`config.mk`:
```
export PLATFORM = ihp-sg13g2
export DESIGN_NAME = gate_sweep_unit
export DESIGN_NICKNAME = d
export VERILOG_FILES = /design/src/rtl/gate_pkg.sv /design/src/rtl/gate_core.sv /design/src/rtl/gate_sweep_unit.sv
export SDC_FILE = /design/constraint.sdc
export NUM_CORES = 1
export LEC_CHECK = 0
export BUFFER_PORTS_ARGS = -buffer_cell sg13g2_buf_2
export CAP_MARGIN = 0
export CORE_AREA = 20 20 83 86
export DETAILED_ROUTE_END_ITERATION = 10
export DIE_AREA = 0 0 103 106
export GPL_TIMING_DRIVEN = 0
export MAX_ROUTING_LAYER = Metal4
export PLACE_DENSITY = 0.38
export SLEW_MARGIN = 20
export SYNTH_ARGS = -nofsm -noshare
export SYNTH_HDL_FRONTEND = slang
export SYNTH_SLANG_ARGS = --single-unit
```
`constraint.sdc`:
```
create_clock -name clk -period 0.8 [get_ports clk]
set_input_delay 0.08 -clock clk [delete_from_list [all_inputs] [get_ports clk]]
set_output_delay 0.08 -clock clk [all_outputs]
set_load 0.01 [all_outputs]
```
`src/rtl/gate_pkg.sv`:
```
// rtl/gate_pkg.sv - op encodings, sweep FSM states and expected sweep counts
package gate_pkg;

  typedef enum logic [2:0] {
    OP_AND  = 3'd0,
    OP_OR   = 3'd1,
    OP_NAND = 3'd2,
    OP_NOR  = 3'd3,
    OP_XOR  = 3'd4,
    OP_XNOR = 3'd5
  } op_e;

  typedef enum logic [1:0] {
    ST_IDLE  = 2'd0,
    ST_SWEEP = 2'd1,
    ST_DONE  = 2'd2
  } state_e;

  localparam int ONES_W = 9;

  // Number of 1-results over all 2^n_in input patterns of an n_in-input gate.
  function automatic logic [ONES_W-1:0] exp_ones(input logic [2:0] op, input int n_in);
    logic [ONES_W-1:0] full;
    logic [ONES_W-1:0] half;
    full = ONES_W'((1 << n_in) - 1);
    half = ONES_W'(1 << (n_in - 1));
    case (op)
      OP_AND, OP_NOR:   exp_ones = ONES_W'(1);
      OP_OR, OP_NAND:   exp_ones = full;
      OP_XOR, OP_XNOR:  exp_ones = half;
      default:          exp_ones = '0;
    endcase
  endfunction

endpackage

```
`src/rtl/gate_core.sv`:
```
// rtl/gate_core.sv - combinational N_IN-input gate replicated over W bit lanes
module gate_core
  import gate_pkg::*;
#(
  parameter int N_IN = 3,
  parameter int W    = 1
) (
  input  logic [2:0]        op_i,
  input  logic [N_IN*W-1:0] operands_i,
  output logic [W-1:0]      result_o
);

  for (genvar j = 0; j < W; j++) begin : g_lane
    logic [N_IN-1:0] v;
    logic            r;

    // Operand k of lane j sits at bit k*W+j.
    for (genvar k = 0; k < N_IN; k++) begin : g_opnd
      assign v[k] = operands_i[k*W+j];
    end

    always_comb begin
      r = 1'b0;
      case (op_i)
        OP_AND:  r = &v;
        OP_OR:   r = |v;
        OP_NAND: r = ~&v;
        OP_NOR:  r = ~|v;
        OP_XOR:  r = ^v;
        OP_XNOR: r = ~^v;
        default: r = 1'b0;
      endcase
    end

    assign result_o[j] = r;
  end

endmodule

```
`src/rtl/gate_sweep_unit.sv`:
```
// rtl/gate_sweep_unit.sv - gate datapath with one-entry output register; sweep self-check under GATE_SWEEP_EN
module gate_sweep_unit
  import gate_pkg::*;
#(
  parameter int N_IN = 3,
  parameter int W    = 1
) (
  input  logic              clk,
  input  logic              rst_n,
  input  logic [2:0]        op,
  input  logic              in_valid,
  input  logic [N_IN*W-1:0] in_data,
  output logic              in_ready,
  output logic              out_valid,
  input  logic              out_ready,
  output logic [W-1:0]      out_data,
  input  logic              sweep_start,
  output logic              sweep_busy,
  output logic              sweep_done,
  output logic [N_IN:0]     sweep_ones,
  output logic              sweep_err
);

  localparam int ACC_W = N_IN + 1;

  logic [W-1:0] gate_res;
  logic         xfer_w;
  logic         out_valid_q, out_valid_d;
  logic [W-1:0] out_data_q, out_data_d;

  gate_core #(.N_IN(N_IN), .W(W)) u_core (
    .op_i       (op),
    .operands_i (in_data),
    .result_o   (gate_res)
  );

  assign xfer_w = in_valid && in_ready;

  always_comb begin
    out_valid_d = out_valid_q;
    out_data_d  = out_data_q;
    if (xfer_w) begin
      out_valid_d = 1'b1;
      out_data_d  = gate_res;
    end else if (out_ready) begin
      out_valid_d = 1'b0;
    end
  end

  always_ff @(posedge clk or negedge rst_n) begin
    if (!rst_n) begin
      out_valid_q <= 1'b0;
      out_data_q  <= '0;
    end else begin
      out_valid_q <= out_valid_d;
      out_data_q  <= out_data_d;
    end
  end

  assign out_valid = out_valid_q;
  assign out_data  = out_data_q;

`ifdef GATE_SWEEP_EN
  state_e            state_q;
  logic [2:0]        op_q;
  logic [N_IN-1:0]   cnt_q;
  logic [ACC_W-1:0]  acc_q;
  logic [ACC_W-1:0]  acc_next;
  logic [ACC_W-1:0]  ones_q;
  logic              busy_q, done_q, err_q;
  logic              lane_res;

  // Sweep lane sees the pattern counter directly: bit k drives operand k.
  gate_core #(.N_IN(N_IN), .W(1)) u_lane (
    .op_i       (op_q),
    .operands_i (cnt_q),
    .result_o   (lane_res)
  );

  assign acc_next = acc_q + ACC_W'(lane_res);

  always_ff @(posedge clk or negedge rst_n) begin
    if (!rst_n) begin
      state_q <= ST_IDLE;
      op_q    <= '0;
      cnt_q   <= '0;
      acc_q   <= '0;
      ones_q  <= '0;
      busy_q  <= 1'b0;
      done_q  <= 1'b0;
      err_q   <= 1'b0;
    end else begin
      case (state_q)
        ST_IDLE: begin
          if (sweep_start && !out_valid_q) begin
            state_q <= ST_SWEEP;
            busy_q  <= 1'b1;
            op_q    <= op;
            cnt_q   <= '0;
            acc_q   <= '0;
          end
        end
        ST_SWEEP: begin
          acc_q <= acc_next;
          cnt_q <= cnt_q + N_IN'(1);
          if (&cnt_q) begin
            state_q <= ST_DONE;
            busy_q  <= 1'b0;
            done_q  <= 1'b1;
            ones_q  <= acc_next;
            err_q   <= (acc_next != ACC_W'(exp_ones(op_q, N_IN)));
          end
        end
        ST_DONE: begin
          state_q <= ST_IDLE;
          done_q  <= 1'b0;
        end
        default: state_q <= ST_IDLE;
      endcase
    end
  end

  assign in_ready   = rst_n && (state_q == ST_IDLE) && !sweep_start && (!out_valid_q || out_ready);
  assign sweep_busy = busy_q;
  assign sweep_done = done_q;
  assign sweep_ones = ones_q;
  assign sweep_err  = err_q;
`else
  logic unused_sweep_start;

  assign unused_sweep_start = sweep_start;
  assign in_ready   = rst_n && (!out_valid_q || out_ready);
  assign sweep_busy = 1'b0;
  assign sweep_done = 1'b0;
  assign sweep_ones = '0;
  assign sweep_err  = 1'b0;
`endif

endmodule

```
### Word-level counts from Yosys, hierarchy flattened

Index checks and enable logic that the tools add are counted.

| storage, ports and cells | value |
|---|---|
| latch bits | 0 |
| memories kept | 0 |
| flip-flop bits (word level) | 2 |
| output and inout bits | 10 |
| ROM bits | 0 |
| bits in writable memories | 0 |

| operators by class | value |
|---|---|
| divide/modulo/power cells | 0 |
| shift operators | 0 |
| reduce and logical (&&, ||, !) cells | 12 |
| bitwise operators | 0 |
| equal/unequal tests | 5 |
| multipliers | 0 |
| $lt $le $gt $ge | 0 |
| mux-type cells | 3 |
| add/sub/neg operators | 0 |

Operators with widths:

| operator | number |
|---|---|
| $eq A3 B2 Y1 const B | 2 |
| $eq A3 B3 Y1 const B | 2 |
| $pmux W1 S6 | 1 |
| $eq A3 B1 Y1 const B | 1 |
| $logic_not A1 Y1 | 3 |
| $logic_not A3 Y1 | 1 |
| $reduce_and A3 Y1 | 1 |
| $reduce_or A3 Y1 | 1 |
| $reduce_xnor A3 Y1 | 1 |
| $reduce_xor A3 Y1 | 1 |
| $logic_and A1 B1 Y1 | 2 |
| $mux W1 | 2 |
| $reduce_bool A2 Y1 | 1 |
| $logic_or A1 B1 Y1 | 1 |

### Logic depth before layout (Yosys ltp)

| logic depth | value |
|---|---|
| depth in word-level cells | 5 |
| mapped depth | 5 |
| mapped depth without buffers | 5 |

### By module

A second synthesis with hierarchy kept.

| unflattened totals | value |
|---|---|
| cells, all modules | 33 |
| area total of the unflattened synthesis | 397.3 um^2 |

By module, submodules not included:

| module | sequential area each (um^2) | cells an instance | instances | area an instance (um^2) |
|---|---|---|---|---|
| gate_sweep_unit | 98.0 | 16 | 1 | 225.0 |
| gate_core | 0.0 | 17 | 1 | 172.3 |

### Worst setup path after synthesis

Ideal clock, no wire load.

| path | value |
|---|---|
| kind | input port to flip-flop |
| from | input port in_data[1] |
| to | register out_data_q (netlist: out_data) |
| setup slack | 0.164 ns |
| cell stages on the path | 5 |
| data arrival time | 0.512 ns |
| buffers on the path | 0 |
| setup time | 0.124 ns |
| required time | 0.676 ns |
| path through | xnor2_1 xnor2_1 o21ai_1 a221oi_1 a21oi_1 |

| between the ends | value |
|---|---|
| longest elaborated chain between the ends | 3 |

Ends and longest elaborated chain:

| what | line | text |
|---|---|---|
| from (decl) | gate_sweep_unit.sv:12 | `input logic [N_IN*W-1:0] in_data,` |
| $reduce_or A3 Y1 or $reduce_and A3 Y1 (tied branches) | -- |  |
| $logic_not A1 Y1, on equally long branches | gate_core.sv:28, gate_core.sv:27 |  |
| $pmux W1 S6 (*) | gate_core.sv:24 | `case (op_i)` |
| to (signal assigned) | gate_sweep_unit.sv:56 | `out_data_q <= out_data_d;` |
| to (decl) | gate_sweep_unit.sv:29 | `logic [W-1:0] out_data_q, out_data_d;` |

Mark *: on every way between the ends. The rest lies on a longest branch, timed or not.
A chain may end at the register's enable or synchronous reset.

### Worst setup path after layout

Same ends and word-level chain as after synthesis.

==> results summary <==
The aggregate global routing overflow came out at 0. The full die area came out at approximately 11000 um^2. The capture point of the worst reg-to-reg path is out_data$_DFFE_PN0P_.

The vertical die dimension is 106 um. The worst path setup slack after routing came out at ~0.14 ns. For this run, the total global-route usage over all layers was measured as 2.36%.

In this run the remaining antenna-violating nets after routing total 0. The number of clock buffers inserted by TritonCTS is 3. The final clock skew came out at 0.000174 ns. The clock insertion delay at the later pin of the skew report is between 0.1 and 0.15 ns. The via count of the first global-routing pass is around 290. The worst register-to-register path begins at out_valid$_DFFE_PN0P_. The minimum setup slack after placement is -0.00354 ns.

Across all hold checks on the routed design, the worst slack comes to 0.125 ns. The number of antenna violations at the first check in global routing came out at 0. The number of distinct library cells after synthesis came out at 15. The worst hold path terminates at out_valid$_DFFE_PN0P_. The total design power is about 350 uW. The power density over the cells came out at 622 nW/um^2. Setup repair after global routing left no endpoint under its margin. Post-CTS timing repair inserted 0 buffers for setup. The number of DRC violations after detailed routing came out at 0.

The worst slew margin relative to its limit came out at a little over nine tenths. The max-fanout violation count came out at 0. TritonCTS built the clock tree. Wires add up to between 1000 and 1500 um. The total count of hold-check failures in the final report came out at 0. The area of the multi-input gates came out at ~210 um^2. For this run, the number of Yosys warnings is 1. The post-layout net count came out at 69. The cell area that synthesis handed to floorplanning was 383 um^2. The DRC marker count from the first detailed-route iteration is 3. The flow ran to the end, and the final reports show no timing, DRC or antenna violations. The global-route wire length before repair is 1810 um.

The number of violations of the max-capacitance limit came out at 0. The count of antenna diodes in the layout is 0. The critical path data arrival time is 0.67 ns. The post-cts hold buffer count came out at 0. Derived from the worst setup path, the maximum achievable clock frequency is ~1500 MHz. The average via count per standard cell is 4.23. The worst hold path depth is 3.

Once the floorplan was initialized, standard cells occupied between 10% and 20% of the core. The placeable core region is approximately 3800 um^2. The path class of the lowest-slack min-delay path is input port to register. The worst hold path begins at in_valid. The placement row count is 16. In this run the register-to-register setup slack is ~0.20 ns.

The proportion of layout cells with a drive suffix above 1 came out at between 20% and 30%. The length in cells of the worst reg-to-reg path is 4. Across the whole layout, storage elements account for just under 100 um^2. The fill cell instance count of the final layout is between 200 and 300. The slew at the pin closest to its max-slew limit came out at about 0.13 ns. The count of H-tree levels built during CTS is 1. Measured along the x axis, the die boundary spans between 100 and 150 um.

In this run the clock root is driven by a sg13g2_buf_2. The post-cts resize count came out at 0. The worst path uses about 80% of the clock period. The number of I/O port buffers came out at 12.

The post-synthesis average cell area is between 10 and 15 um^2. The critical path startpoint is in_data[1]. Synthesis produced a netlist whose cell count is 35. The final max-slew violation count came to 0.

The worst setup path is captured at a register. Dividing the detail-routed wire length by the instance count gives just under 20 um. The required arrival time at the worst endpoint is 0.81 ns. The critical path is of the input port to register type.

The critical-path maximum fanout came out at 4. The inserted tap cell count is 0. In this run the deepest clock path goes through 2 buffers.

The leakage power is 0.199 uW. The worst-case IR drop observed on VDD is between 1 and 1.5 mV. The via count came out at ~240. The iteration count of the initial detailed-routing pass came out at 2. The worst setup path is launched from an input port.

The clock transition at the register clock pins on the worst setup and hold paths after CTS came out at ~0.02 ns. The placed wire-length estimate after detailed placement came out at 962 um. Entering global routing, the biggest net connects 6 pins. The global placement routability congestion came out at roughly 0.63. The number of ports placed on the die boundary came out at 21. Compared with the post-synthesis result, the final layout area differs by 46.9%. The number of failing setup endpoints in the final timing report came out at 0. The clock net in this run drives a total of 2 sinks. At the end of the flow the core is filled with cells to 14.9%. The final critical-path required period is between 0.6 and 0.7 ns. The synthesized design contains 2 register bits.

After synthesis, flip-flops and latches occupy between 20% and 30% of the total area.
routing by layer:
layer | routed length [um] | track usage, %
Metal2 | 569 | 3.95
Metal3 | 506 | 2.90
Metal4 | 0 | 0
Metal5 | 0 | -
report_power, final:
group          total (uW)  switching (uW)  internal, uW
clock                 107            34.1          72.6
combinational        89.3            45.2          44.1
sequential            154            3.82           150
total                 350            83.1           267
layout by cell type (no fill, tap or decap), drive strengths merged, types with 2 or more instances in the layout:
| master | count |
|---|---|
| dfrbpq | 2 |
| nand2b | 3 |
| inv | 3 |
| xnor2 | 2 |
| nor3 | 2 |
| tielo | 7 |
| nand3 | 3 |
| a221oi | 2 |
| nor2 | 3 |
| buf | 22 |
| nand2 | 3 |
cell families (layout without fill, tap and decap cells):
kind of cell,count (synthesis),in the layout,synth area share [%]
xor gates and xnor gates,2,2,7.58
other,1,7,1.90
and+or+nand+nor,16,16,35.1
buffers and inverters,10,25,17.5
AOI/OAI and AO/OA,4,4,12.3
DFF,2,2,25.6
metrics by stage:
stage	cells	instance area, um^2	setup TNS (ns)
after floorplan	41	426	0
after global placement	53	535	0
after detailed placement	53	535	-0.00354
after CTS	56	562	0
after global routing	56	562	0
final	56	562	0
state kept, by name, summed over array words and instances, names as in the netlist:
register / flops
out_data: 1
out_valid: 1
worst max-delay path: stages:
cell             delay [ns]
sg13g2_buf_2           0.07
sg13g2_xnor2_1         0.12
sg13g2_xnor2_1         0.11
sg13g2_o21ai_1         0.08
sg13g2_a221oi_1        0.15
sg13g2_a21oi_1         0.05
layout make-up:
class                           count  area share, %
Timing Repair Buffer               12           19.4
Inverter                            3           2.90
Clock buffer                        3           4.84
Multi-Input combinational cell     22           37.4
Sequential cell                     2           17.4
Tie cell                            7           9.03
Buffer                              7           9.03
synth_stat cells:
cell type | count | area, um^2
sg13g2_nand2_1 | 3 | 21.8
sg13g2_nor2b_1 | 1 | 9.07
sg13g2_a221oi_1 | 2 | 29.0
sg13g2_nor3_1 | 2 | 18.1
sg13g2_inv_1 | 3 | 16.3
sg13g2_nand3_1 | 3 | 27.2
sg13g2_xnor2_1 | 2 | 29.0
sg13g2_dfrbpq_1 | 2 | 98.0
sg13g2_buf_1 | 7 | 50.8
sg13g2_nor2_1 | 3 | 21.8
sg13g2_tielo | 1 | 7.26
sg13g2_nand2b_1 | 3 | 27.2
sg13g2_o21ai_1 | 1 | 9.07
sg13g2_a21oi_1 | 1 | 9.07
sg13g2_and2_1 | 1 | 9.07
worst max path at each step:
stage | depth (start not counted) | endpoint
floorplan | 5 | out_data$_DFFE_PN0P_
global placement | 6 | out_data$_DFFE_PN0P_
detailed placement | 6 | out_data$_DFFE_PN0P_
CTS | 6 | out_data$_DFFE_PN0P_
global route | 5 | out_data$_DFFE_PN0P_
finish | 6 | out_data$_DFFE_PN0P_
Power figures use the tool's default switching activity.
